==> src/rtl/debounce_pkg.sv <==
// debounce_pkg: shared debounce FSM state encoding.
package debounce_pkg;
  typedef enum logic [1:0] {
    STABLE_LOW,
    PEND_HIGH,
    STABLE_HIGH,
    PEND_LOW
  } debounce_state_t;
endpackage

==> src/rtl/edge_event_counter.sv <==
// edge_event_counter: wrapping event counter with sticky overflow and synchronous clear.
module edge_event_counter #(
  parameter int CNT_WIDTH = 8
) (
  input  logic                 clk,
  input  logic                 n_rst,
  input  logic                 clear,
  input  logic                 inc,
  output logic [CNT_WIDTH-1:0] count,
  output logic                 overflow
);
  always_ff @(posedge clk) begin
    if (n_rst) begin
      count    <= '0;
      overflow <= 1'b0;
    end else if (clear) begin
      count    <= '0;
      overflow <= 1'b0;
    end else if (inc) begin
      count    <= count + CNT_WIDTH'(1);
      overflow <= overflow | (&count);
    end
  end
endmodule

==> src/rtl/debounce_edge_counter.sv <==
// debounce_edge_counter: debounces a synchronized level, emits edge strobes and counts rising events.
module debounce_edge_counter
  import debounce_pkg::*;
#(
  parameter int DEBOUNCE_CYCLES = 4,
  parameter int CNT_WIDTH       = 8
) (
  input  logic                 clk,
  input  logic                 n_rst,
  input  logic                 sync_in,
  input  logic                 clear,
  output logic                 level_out,
  output logic                 rise_pulse,
  output logic                 fall_pulse,
  output logic [CNT_WIDTH-1:0] event_count,
  output logic                 count_overflow
);
  localparam int TW = $clog2(DEBOUNCE_CYCLES) + 1;
  localparam logic [TW-1:0] T_LAST = TW'(DEBOUNCE_CYCLES - 1);
  debounce_state_t state, state_n;
  logic [TW-1:0] timer, timer_n;
  logic level_n, rise_n, fall_n;
  always_ff @(posedge clk) begin
    if (n_rst) begin
      state      <= STABLE_LOW;
      timer      <= '0;
      level_out  <= 1'b0;
      rise_pulse <= 1'b0;
      fall_pulse <= 1'b0;
    end else begin
      state      <= state_n;
      timer      <= timer_n;
      level_out  <= level_n;
      rise_pulse <= rise_n;
      fall_pulse <= fall_n;
    end
  end
  always_comb begin
    state_n = state;
    timer_n = timer + TW'(1);
    level_n = level_out;
    rise_n  = 1'b0;
    fall_n  = 1'b0;
    case (state)
      STABLE_LOW: begin
        timer_n = sync_in ? TW'(1) : '0;
        state_n = sync_in ? PEND_HIGH : STABLE_LOW;
      end
      PEND_HIGH: begin
        if (!sync_in) begin
          state_n = STABLE_LOW;
          timer_n = '0;
        end else if (timer == T_LAST) begin
          state_n = STABLE_HIGH;
          timer_n = '0;
          level_n = 1'b1;
          rise_n  = 1'b1;
        end
      end
      STABLE_HIGH: begin
        timer_n = !sync_in ? TW'(1) : '0;
        state_n = !sync_in ? PEND_LOW : STABLE_HIGH;
      end
      PEND_LOW: begin
        if (sync_in) begin
          state_n = STABLE_HIGH;
          timer_n = '0;
        end else if (timer == T_LAST) begin
          state_n = STABLE_LOW;
          timer_n = '0;
          level_n = 1'b0;
          fall_n  = 1'b1;
        end
      end
      default: begin
        state_n = STABLE_LOW;
        timer_n = '0;
      end
    endcase
  end
  // Counter advances on the same edge that raises rise_pulse
  edge_event_counter #(.CNT_WIDTH(CNT_WIDTH)) u_counter (
    .clk      (clk),
    .n_rst    (n_rst),
    .clear    (clear),
    .inc      (rise_n),
    .count    (event_count),
    .overflow (count_overflow)
  );
endmodule
==> config.mk <==
export PLATFORM = ihp-sg13g2
export DESIGN_NAME = debounce_edge_counter
export DESIGN_NICKNAME = d
export VERILOG_FILES = /design/src/rtl/debounce_pkg.sv /design/src/rtl/edge_event_counter.sv /design/src/rtl/debounce_edge_counter.sv
export SDC_FILE = /design/constraint.sdc
export NUM_CORES = 1
export LEC_CHECK = 0
export BUFFER_PORTS_ARGS = -buffer_cell sg13g2_buf_4
export CAP_MARGIN = 5
export CELL_PAD_IN_SITES_DETAIL_PLACEMENT = 1
export CELL_PAD_IN_SITES_GLOBAL_PLACEMENT = 2
export CORE_MARGIN = 25
export CORE_UTILIZATION = 36
export CTS_CLUSTER_SIZE = 8
export DETAILED_ROUTE_END_ITERATION = 12
export GPL_ROUTABILITY_DRIVEN = 1
export PLACE_DENSITY = 0.85
export SLEW_MARGIN = 20
export SYNTH_ARGS = -nofsm -noshare
export SYNTH_HDL_FRONTEND = slang
export SYNTH_SLANG_ARGS = --single-unit
==> constraint.sdc <==
create_clock -name clk -period 1.3 [get_ports clk]
set_input_delay 0.065 -clock clk [delete_from_list [all_inputs] [get_ports clk]]
set_output_delay 0.065 -clock clk [all_outputs]
set_load 0.05 [all_outputs]
==> results of run 1 <==
==> cells by family (layout without fill, tap and decap cells) <==
kind of cell / after synthesis / after routing / synth area share [%]
AOI/OAI and AO/OA: 13 / 13 / 7.966
xor gates and xnor gates: 4 / 4 / 3.922
buffers and inverters: 9 / 32 / 4.044
DFF: 17 / 17 / 56.25
muxes: 2 / 2 / 2.451
other: 1 / 17 / 0.4902
and+or+nand+nor: 36 / 36 / 24.88
==> what timing repair did <==
action                    CTS  global route
hold endpoints to repair    0             2
hold buffers                0             1
setup buffers               0             0
==> layout make-up <==
type / instances / area (µm²) / area share (%)
sequential: 17 / 832.8 / 44.35
tie: 17 / 123.4 / 6.570
timing repair buffer: 17 / 241.3 / 12.85
clock buffer: 5 / 45.36 / 2.415
multi-input combinational: 55 / 580.6 / 30.92
inverter: 7 / 38.10 / 2.029
clock inverter: 3 / 16.33 / 0.8696
==> report_power, final <==
group          switching, mW  internal [mW]
Clock                  0.119         0.0834
Sequential           0.00347          0.710
Combinational         0.0225         0.0136
Total                  0.145          0.807
==> synthesized netlist by cell type <==
| library cell | count |
|---|---|
| tiehi | 1 |
| nand2_1 | 5 |
| or2_1 | 1 |
| nor2b_1 | 1 |
| and4_2 | 1 |
| nand2_2 | 1 |
| or4_1 | 2 |
| nor3_1 | 2 |
| nand2b_2 | 1 |
| or3_1 | 2 |
| a21oi_1 | 7 |
| dfrbpq_1 | 17 |
| and2_1 | 2 |
| nand3_1 | 1 |
| nor4_1 | 3 |
| or2_2 | 1 |
| nor2_1 | 6 |
| nand4_1 | 1 |
| xnor2_1 | 3 |
| inv_1 | 7 |
| buf_4 | 1 |
| nand3b_1 | 3 |
| and3_1 | 1 |
| o21ai_1 | 6 |
| xor2_1 | 1 |
| buf_1 | 1 |
| mux2_1 | 2 |
| and4_1 | 1 |
| nand2b_1 | 1 |
==> registers in the layout, summed over array words and instances (netlist names) <==
name and cells:
fall_pulse 1, level_out 1, rise_pulse 1, state 2, timer 3, u_counter.count 8, u_counter.overflow 1
==> per-layer routing <==
metal / GRT usage (%) / vias to the layer above
Metal1: - / 355
Metal2: 8.031 / 263
Metal3: 5.371 / 0
Metal4: 0 / 0
Metal5: 0 / -
==> worst max-delay path, cell delays in order (launching register included) <==
cell and delay, ns:
dfrbpq_1 0.25, nand3b_1 0.13, or4_1 0.28, or3_1 0.17, a21oi_1 0.08
==> through the flow <==
stage,util [%],hold WS [ns],std cells,power (mW)
3_3_place_gp,46.97,0.2171,112,0.7583
4_1_cts,48.58,0.006112,120,0.9599
5_1_grt,49.01,0.03998,121,0.9889
3_5_place_dp,46.97,0.2170,112,0.7589
2_1_floorplan,-,0.1177,98,0.7448
6_report,49.01,0.04671,121,0.9523
==> worst paths after layout <==
check	startpoint	to	slack, ns	cells after the start
worst max-delay path	u_counter.count[0]	u_counter.count[5]	0.27	4
worst min-delay path	sync_in	fall_pulse	0.05	2
worst max register to register	u_counter.count[0]	u_counter.count[5]	0.27	4
worst min register to register	state[0]	timer[1]	0.30	1
==> metrics.cfg, run 1 <==
[routing]
dr.pass1.iters=2
routed-wl-metal3_um=1249
drc=0
viasPerCell=5.107
via_count=618
dr.max_layer_used=Metal3
drt-initial-drc-count=49
metal4_length_um=0
ant_nets=0
drt-wirelength-per-cell_um=22.49
drt-metal2-wl_um=1472
routed_wl_um=2721

[run_status]
outcome=finished clean

[worst_hold_path]
worst_hold_path_type=in -> reg

[critical_path]
crit_fanout=7
crit_path_start_kind=flop
critical_path_arrival_ns=1.09
path_class=reg -> reg
required_ns=1.36
crit_path_end_kind=flop

[layout]
final_cell_mix=dfrbpq_1 (17), tiehi (17), buf_4 (15), inv_1 (10), a21oi_1 (7)
layout-drive-gt1-share_pct=19.83
nets=124
finalInstanceArea_mm2=0.001878
fillerInstances=269
area_delta_synth_final_pct=26.84
diodes=0

[logic_synthesis]
yosysWarnings=1
synth.avg_cell_area_um2=18.06
synth_top_area_share_pct=56.25
ys_types=29
synth_area_leaders=dfrbpq_1 (56%), a21oi_1 (4.3%), o21ai_1 (3.7%)
syn_inst=82
synth_seq_area_share_pct=56.25
yosys_register_bits=17
netlist_area_mm2=0.001481
synth_top_area_cell=dfrbpq_1

[placed_design]
preCtsSetupSlack_ns=0.2864
placed_area_mm2=0.001800
gp_congestion=0.5262
port_buffers=15
hpwl_um=2091

[global_routing]
antenna_found_initial=0
grt_pass1_vias=688
grt_overflow=0
grt_max_degree=8
grt_pass1_wl_um=4428
grt_usage_pct=3.278

[floorplan]
die_area_mm2=0.01303
die_h_um=114.1
rows=16
initial_utilization_pct=38.64
fp.dieW_um=114.1
core_mm2=0.003832
boundaryPins=16
taps=0

[pwr]
leakage_nw=119.5
ir_worst_vdd_mv=4.027
p_per_area_mw_per_mm2=507.1

[timing]
worstMarginPinSlew_ns=0.3076
finalClockSkew_ns=0.01322
rsz0062_at_grt=false
fin_crit_ns=1.033
finalSetupTns_ns=0
hold_viol=0
drv_fanout=0
fmaxAchievable_ghz=0.9677
finalMaxSlewViolations=0
period_share_pct=79.49
slew_headroom_pct=87.73
setup_viol_count_final=0
setup_slack_ns=0.2666

[cts]
cts_tree=built
clock_latency_ns=0.19
clock-sinks=17
clk_pin_slew_ns=0.06
htreeDepth=2
cts_resized=0
cts_root_buf=buf_2
clock_path_buffers=2
numCtsBuffers=5

[job]
drv_cap=0

(Power assumes the default switching activity.)
==> run 2: changes to the inputs <==
==> constraint.sdc (replaced) <==
create_clock -name clk -period 1 [get_ports clk]
set_input_delay 0.05 -clock clk [delete_from_list [all_inputs] [get_ports clk]]
set_output_delay 0.05 -clock clk [all_outputs]
set_load 0.05 [all_outputs]
==> run 2 against run 1 <==
  * The run now ends with negative setup slack unresolved
  * Register-to-register slack worse by 0.27 ns
  * First-iteration DRC count shrank 8.2%
  * Cell count grew 12%
  * Sequential share of layout area decreased by 2.6 points
  * Total power up 32%
  * Clock skew down 0.0053 ns
  * Largest power group unchanged
  * Critical path depth rose by 1
  * Global-route usage is 0.20 points higher
  * Sequential power grew 30%
  * Utilization is 4.0 points higher
  * Highest routed layer is now Metal4
  * Combinational power rose by 44%
==> metrics.cfg, run 2 (synthesized netlist as in run 1, its figures left out) <==
[timing]
setup_viol_count_final=1  ; +1
finalClockSkew_ns=0.007932  ; -0.005289 ns
setup_slack_ns=-0.003997  ; -0.2706 ns
drv_fanout=0  ; unchanged
finalMaxSlewViolations=0  ; unchanged
fin_crit_ns=1.004  ; -0.02938 ns
whs_ns=0.1363  ; +0.08960 ns
worstMarginPinSlew_ns=0.2520  ; -0.05563 ns
hold_viol=0  ; unchanged
fmaxAchievable_ghz=0.9960  ; +2.9%
slew_headroom_pct=89.95  ; +2.2 points
rsz0062_at_grt=true
period_share_pct=100.4  ; +21 points

[critical_path]
cp-startpoint=state[0]
crit_path_end_kind=flop
max_stage_delay_ns=0.29  ; about the same
path_class=reg -> reg
worstPathCellList=nand2_2, or4_1, buf_1, o21ai_1, a21oi_1
crit_fanout=6  ; -1
critical_path_arrival_ns=1.07  ; -0.02 ns
crit_path_start_kind=flop
crit_slowest_cell=or4_1
rr_startpoint=state[0]
required_ns=1.07  ; -0.29 ns
critical_path_buf_inv_count=1  ; +1
crit_family=simple AND/OR/NAND/NOR gates

[layout]
area_delta_synth_final_pct=37.13
fillerInstances=268  ; -0.37%
top_register=u_counter.count
finalInstanceArea_mm2=0.002030  ; +8.1%
diodes=0  ; unchanged
final_cell_mix=tiehi (17), buf_4 (15), buf_1 (13), inv_1 (9), dfrbpq_1 (9)
final_common_cell=tiehi
layout-drive-gt1-share_pct=27.41  ; +7.6 points
largest_reg_flops=8  ; unchanged
top_regs=u_counter.count x8, timer x3, state x2
nets=138  ; +11%
fin_util_pct=52.98  ; +4.0 points

[global_routing]
grt_pass1_wl_um=4622  ; +4.4%
grt_pass1_vias=715  ; +3.9%
grt_max_degree=7  ; -1
grt_overflow=0  ; unchanged
use_metal4_pct=0  ; unchanged
top_usage_layer=Metal2
grt_usage_pct=3.480  ; +0.20 points
grt_use_metal3_pct=4.945  ; -0.43 points
antenna_found_initial=0  ; unchanged
grt.metal2_usage_pct=9.526  ; +1.5 points

[floorplan]
rows=16  ; unchanged
fp.dieW_um=114.1  ; unchanged
taps=0  ; unchanged
core_mm2=0.003832  ; unchanged
die_h_um=114.1  ; unchanged
boundaryPins=16  ; unchanged
die_area_mm2=0.01303  ; unchanged
initial_utilization_pct=38.64  ; unchanged

[placed_design]
port_buffers=15  ; unchanged
gp_congestion=0.4735  ; -10%
placed_area_mm2=0.001847  ; +2.6%
hpwl_um=2244  ; +7.3%

[cts]
clock-sinks=17  ; unchanged
numCtsBuffers=5  ; unchanged
clock_path_buffers=2  ; unchanged
clk_pin_slew_ns=0.06  ; about the same
clock_latency_ns=0.19  ; about the same
htreeDepth=2  ; unchanged
cts_root_buf=buf_2
cts_tree=built

[routing]
viasPerCell=5.119  ; +0.22%
drc=0  ; unchanged
drt-initial-drc-count=45  ; -8.2%
ant_nets=0  ; unchanged
routed_wl_um=3012  ; +11%
dr.pass1.iters=2  ; unchanged
drt-wirelength-per-cell_um=22.31  ; -0.78%
via_count=691  ; +12%

[worst_hold_path]
worst_hold_path_type=in -> reg
hold_start=clear

[pwr]
ir_worst_vdd_mv=5.511  ; +37%
p_per_area_mw_per_mm2=618.9  ; +22%
leakage_nw=107.8  ; -9.8%

[run_status]
outcome=finished with violations
violations=negative setup slack

[job]
drv_cap=0  ; unchanged

==> run 2: changes by cell type in the layout (fill, tap and decap cells not counted), sizes merged <==
cell and delta:
dlygate4sd3 +1, buf +13
==> run 2: worst reg2reg max path, stage delays in order, from the launching register on <==
cell,delay [ns]
dfrbpq_1,0.22
nand2_2,0.10
or4_1,0.29
buf_1,0.11
o21ai_1,0.10
a21oi_1,0.08
==> run 2: area by class of cell <==
type / count / area [µm²] / area share, %
clock buffer: 5 / 45.36 / 2.234
clock inverter: 3 / 16.33 / 0.8043
inverter: 7 / 39.92 / 1.966
multi-input combinational: 55 / 604.2 / 29.76
sequential: 17 / 847.3 / 41.73
tie: 17 / 123.4 / 6.077
timing repair buffer: 31 / 353.8 / 17.43
==> run 2: worst paths after layout <==
kind / cells past startpoint / to / slack (ns)
worst max-delay path: 5 / u_counter.count[4] / -0.004
worst min-delay path: 3 / u_counter.count[0] / 0.14
worst max register to register: 5 / u_counter.count[4] / -0.004
worst min register to register: 1 / timer[2] / 0.31
==> run 2: power by group <==
part | internal, mW | switching [mW] | total (mW)
clock network | 0.109 | 0.167 | 0.275
registers | 0.924 | 0.00528 | 0.929
logic | 0.0205 | 0.0315 | 0.0521
==> run 2: timing repair <==
item,4_1_cts,5_1_grt
setup buffers,4,4
gates resized for setup,2,5
setup endpoints to repair,1,8
pin swaps,2,6
hold buffers,2,0
hold endpoints to repair,4,0
==> run 2: metrics by stage <==
stage / cells / setup slack [ns] / setup TNS [ns] / total power, mW
5_1_grt: 135 / -0.03820 / -0.1474 / 1.300
3_3_place_gp: 117 / 0.06436 / 0 / 0.9867
3_5_place_dp: 117 / 0.01942 / 0 / 0.9882
2_1_floorplan: 98 / 0.05006 / 0 / 0.9693
4_1_cts: 131 / 0.001160 / 0 / 1.263
6_report: 135 / -0.003997 / -0.003997 / 1.257
==> run 2: layer usage <==
layer,wire [µm],up-vias
Metal5,0,-
Metal4,9,0
Metal3,1141,2
Metal2,1860,309
Metal1,-,380
==> run 3: changes to the inputs <==
--- a/config.mk
+++ b/config.mk
@@ -5,16 +5,17 @@
 export SDC_FILE = /design/constraint.sdc
 export NUM_CORES = 1
 export LEC_CHECK = 0
-export BUFFER_PORTS_ARGS = -buffer_cell sg13g2_buf_4
 export CAP_MARGIN = 5
 export CELL_PAD_IN_SITES_DETAIL_PLACEMENT = 1
 export CELL_PAD_IN_SITES_GLOBAL_PLACEMENT = 2
-export CORE_MARGIN = 25
-export CORE_UTILIZATION = 36
+export CORE_AREA = 25 25 88 91
 export CTS_CLUSTER_SIZE = 8
 export DETAILED_ROUTE_END_ITERATION = 12
+export DIE_AREA = 0 0 113 116
+export DONT_BUFFER_PORTS = 1
 export GPL_ROUTABILITY_DRIVEN = 1
-export PLACE_DENSITY = 0.85
+export PLACE_DENSITY = 0.82
+export SKIP_CTS_REPAIR_TIMING = 1
 export SLEW_MARGIN = 20
 export SYNTH_ARGS = -nofsm -noshare
 export SYNTH_HDL_FRONTEND = slang
==> run 3 against run 2 <==
  * The flow now finishes without violations
  * Non-clock buffer count decreased by 8
  * Setup slack better by 0.047 ns
  * Sequential power barely moved
  * Utilization fell by 6.7 points
  * First-iteration DRC count decreased by 47%
  * Clock skew shrank 0.0039 ns
  * Wire length shrank 8.3%
  * Sequential share of layout area is 3.8 points higher
  * Combinational power decreased by 17%
  * Critical path depth down 1
  * Clock power fell by 4%
  * Flip-flop and latch count unchanged
  * Critical path type unchanged
  * Critical endpoint unchanged
  * Largest cell class unchanged
==> metrics.cfg, run 3 (synthesized netlist as in run 1, its figures left out) <==
[run_status]
outcome=finished clean

[global_routing]
grt_pass1_vias=663  ; -7.3%
grt_overflow=0  ; unchanged
antenna_found_initial=0  ; unchanged
grt_pass1_wl_um=4197  ; -9.2%
grt_usage_pct=3.084  ; -0.40 points
grt_max_degree=9  ; +2

[timing]
rsz0062_at_grt=true
slew_headroom_pct=89.65  ; -0.30 points
fmaxAchievable_ghz=1.045  ; +4.9%
setup_slack_ns=0.04272  ; +0.04672 ns
worstMarginPinSlew_ns=0.2594  ; +0.007432 ns
period_share_pct=95.73  ; -4.7 points
setup_viol_count_final=0  ; -1
fin_crit_ns=0.9573  ; -0.04672 ns
hold_viol=0  ; unchanged
drv_fanout=0  ; unchanged
finalClockSkew_ns=0.004035  ; -0.003897 ns
whs_ns=0.02746  ; -0.1089 ns
finalSetupTns_ns=0  ; +0.003997 ns
finalMaxSlewViolations=0  ; unchanged

[layout]
largest_reg_flops=8  ; unchanged
finalInstanceArea_mm2=0.001856  ; -8.6%
top_register=u_counter.count
final_common_cell=buf_1
fillerInstances=287  ; +7.1%
area_delta_synth_final_pct=25.37
nets=130  ; -5.8%
layout-drive-gt1-share_pct=14.17  ; -13 points
diodes=0  ; unchanged
fin_cells=127  ; -5.9%
top_regs=u_counter.count x8, timer x3, state x2
final_cell_mix=buf_1 (19), tiehi (17), inv_1 (10), dfrbpq_1 (10)

[floorplan]
rows=17  ; +1
core_mm2=0.004010  ; +4.6%
fp.dieW_um=113  ; -0.99%
initial_utilization_pct=36.92  ; -1.7 points
taps=0  ; unchanged
die_h_um=116  ; +1.6%
boundaryPins=16  ; unchanged
die_area_mm2=0.01311  ; +0.63%

[placed_design]
gp_congestion=0.4988  ; +5.3%
dp_cells=109  ; -6.8%
preCtsSetupSlack_ns=0.02623  ; +0.006807 ns
port_buffers=0  ; -15
placed_area_mm2=0.001680  ; -9.0%
hpwl_um=2094  ; -6.7%

[routing]
ant_nets=0  ; unchanged
drt-initial-drc-count=24  ; -47%
drt-wirelength-per-cell_um=21.75  ; -2.5%
drc=0  ; unchanged
via_count=627  ; -9.3%
drt-metal2-wl_um=1445  ; -22%
routed-wl-metal3_um=1293  ; +13%
metal4_length_um=23  ; +160%
dr.pass1.iters=3  ; +1
viasPerCell=4.937  ; -3.5%
routed_wl_um=2762  ; -8.3%

[critical_path]
path_class=reg -> reg
worstPathCellList=nand3b_1, or4_1, or3_1, a21oi_1
critical_path_arrival_ns=1.02  ; -0.05 ns
crit_fanout=7  ; +1
max_stage_delay_ns=0.29  ; about the same
rrSetupSlack_ns=0.04  ; +0.05 ns
required_ns=1.07  ; about the same
crit_slowest_cell=or4_1
crit_path_start_kind=flop
crit_path_end_kind=flop

[cts]
cts_tree=built
cts_root_buf=buf_2
clk_pin_slew_ns=0.06  ; about the same
htreeDepth=2  ; unchanged
clock-sinks=17  ; unchanged
clock_latency_ns=0.19  ; about the same
clock_path_buffers=2  ; unchanged
numCtsBuffers=5  ; unchanged

[job]
drv_cap=0  ; unchanged

[pwr]
leakage_nw=127.9  ; +19%
p_per_area_mw_per_mm2=665.8  ; +7.6%
ir_worst_vdd_mv=2.760  ; -50%

[worst_hold_path]
worst_hold_path_type=in -> reg

## run 3: final cells by class
| class | instances | area [µm²] | share of cell area, % |
|---|---|---|---|
| flip-flops and latches | 17 | 845.5 | 45.55 |
| multi-input cells | 55 | 591.5 | 31.87 |
| repair buffers | 23 | 196.0 | 10.56 |
| tie cells | 17 | 123.4 | 6.647 |
| clock buffers | 5 | 45.36 | 2.444 |
| inverters | 7 | 38.10 | 2.053 |
| clock inverters | 3 | 16.33 | 0.8798 |
## run 3: power by group
part | switching (mW) | total, mW | internal [mW]
clock | 0.155 | 0.263 | 0.108
combinational | 0.0283 | 0.0433 | 0.0150
sequential | 0.00442 | 0.929 | 0.925
total | 0.188 | 1.24 | 1.05
## run 3: critical path, delay by kind of cell (launching register included)
| kind | cells | cell delay (ns) |
|---|---|---|
| AO/OA/AOI/OAI | 1 | 0.07 |
| AND/OR/NAND/NOR | 3 | 0.56 |
| flip-flops | 1 | 0.20 |
## run 3: routing by layer
metal / vias to the layer above / share of wire [%] / GRT usage, %
Metal1: 364 / - / -
Metal2: 261 / 52 / 6.962
Metal3: 2 / 47 / 5.487
Metal4: 0 / 0.83 / 0
Metal5: - / 0 / 0
## run 3: stage by stage
stage | util [%] | power (mW)
after floorplan | - | 0.9693
after global placement | 41.90 | 0.9755
final | 46.29 | 1.236
after global routing | 46.29 | 1.283
after CTS | 43.44 | 1.238
after detailed placement | 41.90 | 0.9768
## run 3: worst paths after layout
| kind | endpoint | start | cells past startpoint |
|---|---|---|---|
| setup reg to reg | u_counter.count[4] | state[1] | 4 |
| hold reg to reg | u_counter.overflow | u_counter.overflow | 2 |
| setup / recovery | u_counter.count[4] | state[1] | 4 |
| hold / removal | level_out | sync_in | 2 |
